$ cat src/rtl/n_any_gate_pkg.sv
// Shared types for the packet-level any-gate: reduction selector and FSM states.
package n_any_gate_pkg;

  typedef enum logic [1:0] {
    SEL_AND  = 2'b00,
    SEL_XOR  = 2'b01,
    SEL_XNOR = 2'b10,
    SEL_OR   = 2'b11
  } gate_sel_e;

  typedef enum logic [1:0] {
    IDLE = 2'b00,
    ACC  = 2'b01,
    HOLD = 2'b10
  } state_e;

  // XNOR folds as XOR; the inversion is applied once when the result is presented.
  function automatic logic fold_bit(gate_sel_e sel, logic and_r, logic or_r, logic xor_r);
    case (sel)
      SEL_AND: fold_bit = and_r;
      SEL_OR:  fold_bit = or_r;
      default: fold_bit = xor_r;
    endcase
  endfunction

endpackage

$ cat src/rtl/n_any_gate_reduce.sv
// Per-beat reductions of one N-bit word; purely combinational.
module n_any_gate_reduce #(
  parameter int N = 8
) (
  input  logic [N-1:0] gate_in,
  output logic         and_r,
  output logic         or_r,
  output logic         xor_r
);

  assign and_r = &gate_in;
  assign or_r  = |gate_in;
  assign xor_r = ^gate_in;

endmodule

$ cat src/rtl/n_any_gate_stream.sv
// Streaming any-gate: folds a packet of N-bit beats into one registered result.
// Optional popcount output enabled by N_ANY_GATE_STREAM_POPCOUNT_EN.
//   state | meaning
//   IDLE  | no packet in progress, ready for a first beat
//   ACC   | packet open, folding further beats into acc
//   HOLD  | result presented, waiting for out_ready
module n_any_gate_stream
  import n_any_gate_pkg::*;
#(
  parameter  int N         = 8,
  parameter  int MAX_BEATS = 16,
  localparam int BW        = $clog2(MAX_BEATS + 1)
`ifdef N_ANY_GATE_STREAM_POPCOUNT_EN
  ,
  localparam int OW        = $clog2(N * MAX_BEATS + 1)
`endif
) (
  input  logic          clk,
  input  logic          rst,
  input  logic          in_valid,
  output logic          in_ready,
  input  logic [N-1:0]  gate_in,
  input  logic [1:0]    gate_select,
  input  logic          in_last,
  output logic          out_valid,
  input  logic          out_ready,
  output logic          gate_out,
  output logic [BW-1:0] out_beats,
  output logic          out_overflow
`ifdef N_ANY_GATE_STREAM_POPCOUNT_EN
  ,
  output logic [OW-1:0] out_ones
`endif
);

  state_e        state;
  gate_sel_e     sel_q;
  gate_sel_e     beat_sel;
  logic          acc;
  logic          acc_nxt;
  logic          beat_bit;
  logic [BW-1:0] cnt;
  logic [BW-1:0] cnt_nxt;
  logic          first;
  logic          accept;
  logic          close;
  logic          and_r;
  logic          or_r;
  logic          xor_r;

  n_any_gate_reduce #(.N(N)) u_reduce (
    .gate_in (gate_in),
    .and_r   (and_r),
    .or_r    (or_r),
    .xor_r   (xor_r)
  );

  // In HOLD a beat can only enter when the held result retires the same cycle.
  assign in_ready = rst ? 1'b0 : ((state == HOLD) ? out_ready : 1'b1);
  assign accept   = in_valid & in_ready;
  assign first    = (state != ACC);

  always_comb begin
    beat_sel = first ? gate_sel_e'(gate_select) : sel_q;
    beat_bit = fold_bit(beat_sel, and_r, or_r, xor_r);
    acc_nxt  = beat_bit;
    if (!first) begin
      case (beat_sel)
        SEL_AND: acc_nxt = acc & beat_bit;
        SEL_OR:  acc_nxt = acc | beat_bit;
        default: acc_nxt = acc ^ beat_bit;
      endcase
    end
    cnt_nxt = first ? BW'(1) : cnt + BW'(1);
    close   = in_last | (cnt_nxt == BW'(MAX_BEATS));
  end

`ifdef N_ANY_GATE_STREAM_POPCOUNT_EN
  logic [OW-1:0] ones;
  logic [OW-1:0] beat_ones;
  logic [OW-1:0] ones_nxt;

  always_comb begin
    beat_ones = '0;
    for (int i = 0; i < N; i++) begin
      beat_ones = beat_ones + OW'(gate_in[i]);
    end
    ones_nxt = (first ? '0 : ones) + beat_ones;
  end
`endif

  always_ff @(posedge clk) begin
    if (rst) begin
      state        <= IDLE;
      sel_q        <= SEL_AND;
      acc          <= 1'b0;
      cnt          <= '0;
      out_valid    <= 1'b0;
      gate_out     <= 1'b0;
      out_beats    <= '0;
      out_overflow <= 1'b0;
    end else if (accept) begin
      sel_q <= beat_sel;
      acc   <= acc_nxt;
      cnt   <= cnt_nxt;
      if (close) begin
        state        <= HOLD;
        out_valid    <= 1'b1;
        gate_out     <= (beat_sel == SEL_XNOR) ? ~acc_nxt : acc_nxt;
        out_beats    <= cnt_nxt;
        out_overflow <= ~in_last;
      end else begin
        state     <= ACC;
        out_valid <= 1'b0;
      end
    end else if ((state == HOLD) && out_ready) begin
      state     <= IDLE;
      out_valid <= 1'b0;
    end
  end

`ifdef N_ANY_GATE_STREAM_POPCOUNT_EN
  always_ff @(posedge clk) begin
    if (rst) begin
      ones     <= '0;
      out_ones <= '0;
    end else if (accept) begin
      ones <= ones_nxt;
      if (close) begin
        out_ones <= ones_nxt;
      end
    end
  end
`endif

endmodule

$ cat config.mk
export PLATFORM = ihp-sg13g2
export DESIGN_NAME = n_any_gate_stream
export DESIGN_NICKNAME = d
export VERILOG_FILES = /design/src/rtl/n_any_gate_pkg.sv /design/src/rtl/n_any_gate_reduce.sv /design/src/rtl/n_any_gate_stream.sv
export SDC_FILE = /design/constraint.sdc
export NUM_CORES = 1
export LEC_CHECK = 0
export BUFFER_PORTS_ARGS = -buffer_cell sg13g2_buf_4
export CORE_MARGIN = 20
export CORE_UTILIZATION = 30
export CTS_CLUSTER_SIZE = 5
export DETAILED_ROUTE_END_ITERATION = 10
export HOLD_SLACK_MARGIN = 0.05
export PLACE_DENSITY = 0.47
export SYNTH_ARGS = -nofsm -noshare
export SYNTH_HDL_FRONTEND = slang
export SYNTH_SLANG_ARGS = --single-unit
$ cat constraint.sdc
create_clock -name clk -period 1.45 [get_ports clk]
set_input_delay 0.0725 -clock clk [delete_from_list [all_inputs] [get_ports clk]]
set_output_delay 0.0725 -clock clk [all_outputs]
set_load 0.03 [all_outputs]
# After elaboration in Yosys (flattened, before gate mapping)
# Index checks and enable logic that the tools add are counted.
# Widths: inputs -> output; s select.
# op_classes
addsub,1
n_eq_ne,5
mux,14
bitwise_logic,7
reduce_logical,7
# op_table
cell,count
$mux 2,4
$reduce_and 8->1,1
$reduce_or 8->1,1
$reduce_xor 8->1,1
$mux 1,7
$eq 2x2->1 const B,3
$add 5x1->5 const B,1
$eq 5x5->1 const B,1
$mux 5,1
$pmux 1 s2,2
$and 1x1->1,2
$logic_not 2->1,1
$ne 2x1->1 const B,1
$not 1->1,2
$or 1x1->1,2
$reduce_and 2->1,1
$reduce_bool 2->1,1
$logic_and 1x1->1,1
$xor 1x1->1,1
# word_totals
ff_bits,18
in_bits,15
output_inout_bits,9
word_cells,42

# Longest topological paths before layout
# Gate-level depths: netlist (run 1).
# depth
word_depth,9
mapped_depth,7
mapped_depth_nobuf,6

# By module
# Synthesis (run 1) repeated with hierarchy kept, for this count alone.
# hier_totals
hier_cells,129
area_unflattened_um2,2017.5
# by_module_without_submodules
module,n_inst,cells_each,area_each_um2,seq_area_each_um2
n_any_gate_stream,1,116,1857.8,832.8
n_any_gate_reduce,1,13,159.7,0.0

# Worst setup path after synthesis (run 1)
# No wires, ideal clock.
# synth_timing
kind,register -> register
from,reg out_valid (netlist name)
to,reg sel_q[1]
setup_ns,0.125
t_arrival_ns,1.103
required_time_ns,1.325
path_slack_ns,0.222
path_stages_with_launch,7
n_path_buf,1
period_less_slack_ns,1.228
cell_sequence,dfrbpq_1 > a21oi_1 > and2_1 > buf_8 > nand2_1 > mux2_1 > nor2b_1
# synth_lines
item,line_no,source
to (signal assigned),n_any_gate_stream.sv:103,sel_q <= beat_sel;
to (decl),n_any_gate_stream.sv:37,gate_sel_e sel_q;

==> reports/results.ini, run 1 <==
[setup_path]
r2r_slack_ns=0.23
critPathRequiredTime_ns=1.52
cp-end-kind=flip-flop
cp_top_family=simple AND/OR/NAND/NOR gates
cp_slowest_cell=nand2b_1
start_kind=flip-flop
cp_cell_sequence=nand2b_1 > or3_1 > o21ai_1 > a221oi_1 > or4_1 > nand3_1
cpPeakStageDelay_ns=0.23
regToRegEndpoint=gate_out
critPathMaxFanout=7
path_class=flip-flop to flip-flop
setup.worst_path.start=out_valid
r2r_start=out_valid
r2r_cells=6
critical_path_arrival_ns=1.29
critPathBufInv=0

[synth]
synth-simple-area-share_pct=29.50
synth_xor_xnor_area_share_pct=9.412
synth.avg_cell_area_um2=15.42
yosys.cell_types.count=32
synth_cells=130
synth_comb_area_leader=simple AND/OR/NAND/NOR gates
yosysWarnings=1
synth_area_um2=2005
synth_seq_cells=17
seq_area_frac_synth_pct=41.54
synth_compound_area_share_pct=11.95
synthMuxAreaShare_pct=2.715

[clock_network]
cts_tree=done
cts.sinks=17
numCtsBuffers=5
cts_resized=0
clock_path_buffers=2
clock_latency_ns=0.19
cts-hold-fix-buffers=1
cts_setup_buffers=0
clk_pin_slew_ns=0.04
cts-root-buf=buf_4
ctsHtreeMaxLevel=2

[route]
drt_iter0_drc=34
metal3_length_um=1859
ant_nets=0
wire_per_inst_um=20.57
drt_first_pass_iters=4
viasPerCell=5.609
dr_total_vias=1004
wl_metal4_um=34
wirelength_metal2_um=1788
drc=0
drt_wl_total_um=3682

[final_layout]
final_nets=193
nFillCells=395
final_common_cell=buf_4
drive_gt1_share_pct=18.44
antenna_cells=0
fin_util_pct=41.18
layout_common_cells=28 x buf_4, 17 x dfrbpq_1, 17 x tiehi
areaGrowthSynthToFinish_pct=25.97

[placement]
place.gp.congestion=0.4768
place_hpwl_um=2935
port_buffers=23
pre_cts_ws_ns=0.2485

[sta]
slew_headroom_pct=91.51
tightestPinTransition_ns=0.2129
finalClockSkew_ns=0.004490
hold_ws_ns=0.1204
fin_crit_ns=1.220
hold_violations=0
setup_tns_ns=0
worst_slack_ns=0.2296
drv_fanout=0
drv_slew=0
rsz0062_at_grt=no
fmax_mhz=819.4
setup_viol=0
period_share_pct=84.16

[floorplanning]
rows=20
core_um2=6133
tap_cells=0
die-area_um2=14820
die_x_um=121.8
die_y_um=121.8
ios=24
start_util_pct=32.69

[run_status]
status=finished clean

[global_routing]
first_global_vias=1012
grt_pass1_wl_um=5911
grt.overflow.total=0
grt_usage_pct=3.674
grt_max_degree=9
antenna_found_initial=0

[pwr]
ir_drop_v=0.003066
p_leak_nw=235.4
p_per_area_nw_per_um2=419.3

[min_path]
hp-start=in_last
hold_path_class=input port to flip-flop
hold_depth=3
min_to=out_overflow

[flow_run]
drv_cap=0

layout make-up:
cell class	instances	area, um^2	area share (%)
tie cells	17	123.4	4.885
clock buffers	5	72.58	2.874
multi-input cells	105	1074	42.53
flip-flops and latches	17	832.8	32.97
repair buffers	31	401.0	15.88
clock inverters	3	16.33	0.6466
inverters	1	5.443	0.2155
where the power goes:
| part | switching (mW) | internal [mW] | total [mW] |
|---|---|---|---|
| logic | 0.0741 | 0.0726 | 0.147 |
| clock network | 0.119 | 0.133 | 0.252 |
| registers | 0.00959 | 0.651 | 0.661 |
| total | 0.202 | 0.857 | 1.06 |
kinds of logic after synthesis:
logic type / after synthesis
compound gates: 25
xor+xnor: 13
buf+inv: 7
flops: 17
mux: 3
other cells: 1
simple gates: 64
state kept, by name (all words and copies together) (netlist names):
register	flops
acc	1
cnt	5
gate_out	1
out_beats	5
out_overflow	1
out_valid	1
sel_q	2
state	1
worst min-delay path: cells and delay by family:
kind	cells	cell delay, ns
buf+inv	1	0.07
simple gates	1	0.07
compound gates	1	0.05
how the worst max path moves through the flow:
| stage | cells past startpoint | to |
|---|---|---|
| 2_1_floorplan | 6 | sel_q[1] |
| 3_3_place_gp | 6 | gate_out |
| 3_5_place_dp | 6 | gate_out |
| 4_1_cts | 6 | gate_out |
| 5_1_grt | 6 | gate_out |
| 6_report | 6 | gate_out |
per-stage QoR:
step / cell area (um^2) / power [mW] / instances
floorplan: 2121 / 0.7665 / 146
global placement: 2420 / 0.8133 / 170
detailed placement: 2420 / 0.8130 / 170
CTS: 2526 / 1.073 / 179
global route: 2526 / 1.109 / 179
finish: 2526 / 1.059 / 179
metal layers:
metal / part of all wire [%] / up-vias / global-route usage (%)
Metal1: - / 544 / -
Metal2: 49 / 453 / 8.290
Metal3: 50 / 7 / 6.581
Metal4: 0.92 / 0 / 0
Metal5: 0 / - / 0
synth_stat cells (all sizes together):
master / count / area [um^2]
a21o: 2 / 25.40
a21oi: 14 / 127.0
a221oi: 1 / 14.52
and2: 2 / 18.14
and3: 1 / 12.70
buf: 6 / 85.28
dfrbpq: 17 / 832.8
inv: 1 / 5.443
mux2: 3 / 54.43
nand2: 16 / 116.1
nand2b: 5 / 50.80
nand3: 6 / 54.43
nand3b: 2 / 25.40
nand4: 3 / 32.66
nor2: 11 / 87.09
nor2b: 7 / 67.13
nor3: 3 / 34.47
nor4: 4 / 43.55
o21ai: 8 / 72.58
or2: 1 / 9.072
or3: 2 / 25.40
or4: 1 / 14.52
tiehi: 1 / 7.258
xnor2: 8 / 116.1
xor2: 5 / 72.58
Note: power is estimated with default switching activity, not from simulation.
==> run 2: changes to the inputs <==
==> constraint.sdc (replaced) <==
create_clock -name clk -period 1.2 [get_ports clk]
set_input_delay 0.06 -clock clk [delete_from_list [all_inputs] [get_ports clk]]
set_output_delay 0.06 -clock clk [all_outputs]
set_load 0.03 [all_outputs]
==> run 2 against run 1 <==
Cell count is 6.7% higher. Clock skew is 0.00091 ns higher. Largest cell class unchanged. Worst setup slack worse by 0.13 ns. Hold slack worse by 0.016 ns. Final area is 4.5% higher. Critical path depth stayed put. Largest power group unchanged. Power is 23% higher. Via count is 3.8% higher. Core utilization is 1.8 points higher. First-iteration DRC count is 35% higher. Highest routed layer unchanged.
==> reports/results.ini, run 2 (same netlist as run 1, synthesis figures left out) <==
[final_layout]
antenna_cells=0  ; unchanged
finalNonFillerCells=191  ; +6.7%
layout_common_cells=28 x buf_4, 18 x buf_1, 17 x dfrbpq_1, 17 x tiehi, 16 x nand2_1
final_nets=205  ; +6.2%
areaGrowthSynthToFinish_pct=31.58
reg_top3=cnt: 5 flops, out_beats: 5 flops, sel_q: 2 flops
final_common_cell=buf_4
drive_gt1_share_pct=19.90  ; +1.5 points
nFillCells=400  ; +1.3%

[route]
ant_nets=0  ; unchanged
wire_per_inst_um=20.23  ; -1.7%
viasPerCell=5.455  ; -2.7%
drc=0  ; unchanged
drt_wl_total_um=3864  ; +4.9%
drt_iter0_drc=46  ; +35%
dr_total_vias=1042  ; +3.8%
drt_first_pass_iters=4  ; unchanged

[min_path]
hold_depth=3  ; unchanged
hold_path_class=input port to flip-flop

[sta]
drv_slew=0  ; unchanged
slew_headroom_pct=91.98  ; +0.47 points
tightestPinTransition_ns=0.2011  ; -0.01186 ns
rsz0062_at_grt=yes
drv_fanout=0  ; unchanged
fmax_mhz=909.7  ; +11%
setup_viol=0  ; unchanged
fin_crit_ns=1.099  ; -0.1211 ns
period_share_pct=91.61  ; +7.4 points
hold_violations=0  ; unchanged
finalClockSkew_ns=0.005401  ; +0.0009110 ns

[placement]
port_buffers=23  ; unchanged
dp_cells=177  ; +4.1%
place_hpwl_um=3074  ; +4.7%
place.gp.congestion=0.4783  ; +0.31%

[setup_path]
start_kind=flip-flop
cp-end-kind=flip-flop
critical_path_arrival_ns=1.17  ; -0.12 ns
r2r_cells=6  ; unchanged
critPathRequiredTime_ns=1.27  ; -0.25 ns
critPathMaxFanout=5  ; -2
path_class=flip-flop to flip-flop

[global_routing]
first_global_vias=1055  ; +4.2%
grt.overflow.total=0  ; unchanged
antenna_found_initial=0  ; unchanged
grt_pass1_wl_um=6127  ; +3.7%
grt_usage_pct=3.858  ; +0.18 points
grt_max_degree=9  ; unchanged

[pwr]
p_per_area_nw_per_um2=492.8  ; +18%
fin_total_pwr_mw=1.300  ; +23%
ir_drop_v=0.002504  ; -18%
p_leak_nw=226.9  ; -3.6%

[clock_network]
cts-root-buf=buf_4
cts.sinks=17  ; unchanged
ctsHtreeMaxLevel=2  ; unchanged
clk_pin_slew_ns=0.04  ; about the same
clock_path_buffers=2  ; unchanged
cts_tree=done
clock_latency_ns=0.19  ; about the same
numCtsBuffers=5  ; unchanged

[floorplanning]
rows=20  ; unchanged
die-area_um2=14820  ; unchanged
tap_cells=0  ; unchanged
ios=24  ; unchanged
die_x_um=121.8  ; unchanged
die_y_um=121.8  ; unchanged
core_um2=6133  ; unchanged
start_util_pct=32.69  ; unchanged

[run_status]
status=finished clean

[flow_run]
drv_cap=0  ; unchanged

[run 2: cell types whose count changed in the layout (fill, tap and decap cells not counted)]
cell	delta
a21oi_1	-1
a21oi_2	+1
and2_1	-1
and2_2	+1
buf_1	+11
buf_2	+1
nand2b_1	-1
nand2b_2	+1
nor4_1	-1
nor4_2	+1
[run 2: layout make-up]
cell class	instances	area, um^2	area share (%)
multi-input cells	105	1098	41.61
clock inverters	3	16.33	0.6190
clock buffers	5	72.58	2.751
repair buffers	43	489.9	18.57
inverters	1	5.443	0.2063
tie cells	17	123.4	4.677
flip-flops and latches	17	832.8	31.57
[run 2: per-layer routing]
metal   wire length (um)  vias up  track usage, %
Metal3              1870        4           6.506
Metal4                37        0               0
Metal1                 -      566               -
Metal5                 0        -               0
Metal2              1956      472           9.236
[run 2: report_power, final]
part / total [mW] / internal, mW / switching [mW]
clock: 0.311 / 0.161 / 0.150
combinational: 0.193 / 0.0955 / 0.0972
sequential: 0.796 / 0.787 / 0.00979
[run 2: path summary, 6_finish.rpt]
path                              startpoint            to  slack, ns
worst min-delay path                 in_last  out_overflow       0.10
worst min register to register  out_beats[3]  out_beats[3]       0.30
worst max register to register     out_valid      gate_out       0.10
worst max-delay path               out_valid      gate_out       0.10
[run 2: repair_timing]
action,4_1_cts,5_1_grt
resized for setup,0,4
setup buffers,0,5
endpoints found under the setup margin,0,6
hold buffers,1,0
endpoints found under the hold margin,2,0
[run 2: metrics by stage]
step / setup slack [ns] / util [%] / hold slack, ns / instance area [um^2] / TNS [ns]
detailed placement: 0.05393 / 40.38 / 0.2221 / 2477 / 0
CTS: 0.02908 / 42.10 / 0.09752 / 2582 / 0
floorplan: 0.02020 / - / 0.1706 / 2126 / 0
global route: -0.002240 / 43.02 / 0.1030 / 2638 / -0.002240
global placement: 0.07112 / 40.38 / 0.2206 / 2477 / 0
finish: 0.1007 / 43.02 / 0.1041 / 2638 / 0
[run 2: worst max-delay path, stage by stage, from the launching register on]
cell      delay, ns
dfrbpq_1       0.21
nand2b_2       0.16
or3_1          0.17
o21ai_1        0.05
a221oi_1       0.11
or4_1          0.23
nand3_1        0.04
==> run 3: changes to the inputs <==
--- a/config.mk
+++ b/config.mk
@@ -7,11 +7,11 @@
 export LEC_CHECK = 0
 export BUFFER_PORTS_ARGS = -buffer_cell sg13g2_buf_4
 export CORE_MARGIN = 20
-export CORE_UTILIZATION = 30
+export CORE_UTILIZATION = 50
 export CTS_CLUSTER_SIZE = 5
 export DETAILED_ROUTE_END_ITERATION = 10
 export HOLD_SLACK_MARGIN = 0.05
-export PLACE_DENSITY = 0.47
+export PLACE_DENSITY = 0.73
 export SYNTH_ARGS = -nofsm -noshare
 export SYNTH_HDL_FRONTEND = slang
 export SYNTH_SLANG_ARGS = --single-unit
==> run 3 against run 2 <==
Via count fell by 2.2%. Combinational power down 4%. Sequential power decreased by 0.5%. Sequential cell count did not move. Global-route usage rose by 1.4 points. Highest routed layer is now Metal5.
==> reports/results.ini, run 3 (same netlist as run 1, synthesis figures left out) <==
[floorplanning]
die_y_um=103.3  ; -15%
start_util_pct=52.72  ; +20 points
tap_cells=0  ; unchanged
core_um2=3803  ; -38%
ios=24  ; unchanged
rows=16  ; -20%
die-area_um2=10680  ; -28%
die_x_um=103.3  ; -15%

[sta]
drv_slew=0  ; unchanged
tightestPinTransition_ns=0.2130  ; +0.01192 ns
finalClockSkew_ns=0.008788  ; +0.003387 ns
fin_crit_ns=1.097  ; -0.002195 ns
fmax_mhz=911.5  ; +0.20%
setup_tns_ns=0  ; unchanged
hold_violations=0  ; unchanged
slew_headroom_pct=91.51  ; -0.48 points
period_share_pct=91.43  ; -0.18 points
drv_fanout=0  ; unchanged
rsz0062_at_grt=no
setup_viol=0  ; unchanged

[pwr]
switching_share_pct=19.62  ; -0.16 points
p_comb_share_pct=15.5  ; +0.7 points
p_per_area_nw_per_um2=471.6  ; -4.3%
ir_drop_v=0.003270  ; +31%
seqPwrFrac_pct=66.0  ; +4.7 points
power.share.clock_pct=18.5  ; -5.4 points
power.switching_mw=0.2352  ; -8.5%
p_int_mw=0.9635  ; -7.6%
p_leak_nw=92.20  ; -59%

[placement]
place_hpwl_um=3029  ; -1.5%
place.gp.congestion=0.4806  ; +0.48%
port_buffers=23  ; unchanged

[setup_path]
cp-end-kind=flip-flop
critPathRequiredTime_ns=1.26  ; about the same
critical_path_arrival_ns=1.16  ; about the same
start_kind=input port
path_class=input port to flip-flop
critPathMaxFanout=8  ; +3

[final_layout]
areaGrowthSynthToFinish_pct=26.79
drive_gt1_share_pct=20.22  ; +0.32 points
layout_common_cells=23 x buf_4, 17 x dfrbpq_1, 17 x tiehi
final_nets=197  ; -3.9%
fin_util_pct=66.84  ; +24 points
antenna_cells=0  ; unchanged
reg_top3=cnt: 5 flops, out_beats: 5 flops, sel_q: 2 flops
final_common_cell=buf_4
nFillCells=200  ; -50%

[route]
dr_total_vias=1019  ; -2.2%
viasPerCell=5.568  ; +2.1%
metal3_length_um=1381  ; -26%
wirelength_metal2_um=2109  ; +7.8%
drc=0  ; unchanged
drt_iter0_drc=55  ; +20%
drt_wl_total_um=3672  ; -5.0%
wl_metal4_um=173  ; +370%
drt_first_pass_iters=4  ; unchanged
top_layer_used=Metal5
ant_nets=0  ; unchanged
wire_per_inst_um=20.07  ; -0.81%

[global_routing]
first_global_vias=1020  ; -3.3%
grt_usage_pct=5.257  ; +1.4 points
grt_pass1_wl_um=6141  ; +0.23%
antenna_found_initial=0  ; unchanged
grt.overflow.total=0  ; unchanged
grt_max_degree=9  ; unchanged

[flow_run]
drv_cap=0  ; unchanged

[min_path]
hold_path_class=input port to flip-flop

[clock_network]
numCtsBuffers=5  ; unchanged
cts_tree=done
ctsHtreeMaxLevel=2  ; unchanged
cts-root-buf=buf_2
clk_pin_slew_ns=0.06  ; +0.02 ns
cts.sinks=17  ; unchanged
clock_latency_ns=0.19  ; about the same
clock_path_buffers=2  ; unchanged

[run_status]
status=finished clean

## run 3: cell types whose count changed in the layout (fill, tap and decap cells not counted), sizes merged
cell	change
buf	-8
## run 3: worst max-delay path: stages
cell and delay [ns]:
dlygate4sd3_1 0.36, buf_4 0.09, a21oi_2 0.08, nand2_1 0.13
buf_2 0.15, nor4_1 0.16, a21oi_1 0.06, nor2_1 0.06
## run 3: area by class of cell
cell class | instances | area (um^2) | area share, %
Multi-Input combinational cell | 105 | 1087 | 42.76
Clock inverter | 3 | 16.33 | 0.6424
Clock buffer | 5 | 45.36 | 1.784
Inverter | 1 | 5.443 | 0.2141
Timing Repair Buffer | 35 | 431.8 | 16.99
Sequential cell | 17 | 832.8 | 32.76
Tie cell | 17 | 123.4 | 4.854
## run 3: path summary, 6_finish.rpt
path	startpoint	depth (start not counted)	slack (ns)	endpoint
setup / recovery	rst	8	0.10	cnt[3]
hold / removal	in_valid	3	0.11	state[0]
setup reg to reg	out_valid	7	0.11	cnt[3]
hold reg to reg	out_overflow	2	0.31	out_overflow
## run 3: metal layers
| layer | up-vias | GRT usage, % |
|---|---|---|
| Metal5 | - | 0 |
| Metal4 | 2 | 0 |
| Metal1 | 547 | - |
| Metal3 | 39 | 7.058 |
| Metal2 | 431 | 15.07 |
## run 3: timing repair
action,CTS,global route
hold endpoints to repair,2,0
setup endpoints to repair,0,5
resized for setup,0,2
hold buffers,1,0
setup buffers,0,0
## run 3: power by group through the flow
stage	sequential (mW)	clock, mW	combinational [mW]
2_1_floorplan	0.809	0	0.118
3_3_place_gp	0.804	0	0.178
3_5_place_dp	0.804	0	0.181
4_1_cts	0.791	0.233	0.184
5_1_grt	0.791	0.248	0.204
6_report	0.792	0.222	0.185
## run 3: per-stage QoR
step / cells / power [mW] / setup slack [ns] / instance area (um^2) / hold slack (ns)
2_1_floorplan: 146 / 0.9269 / 0.02020 / 2126 / 0.1706
3_3_place_gp: 174 / 0.9813 / 0.08761 / 2457 / 0.2257
3_5_place_dp: 174 / 0.9850 / 0.06742 / 2457 / 0.2269
4_1_cts: 183 / 1.208 / 0.05516 / 2535 / 0.09750
5_1_grt: 183 / 1.244 / 0.005038 / 2542 / 0.09822
6_report: 183 / 1.199 / 0.1029 / 2542 / 0.1119
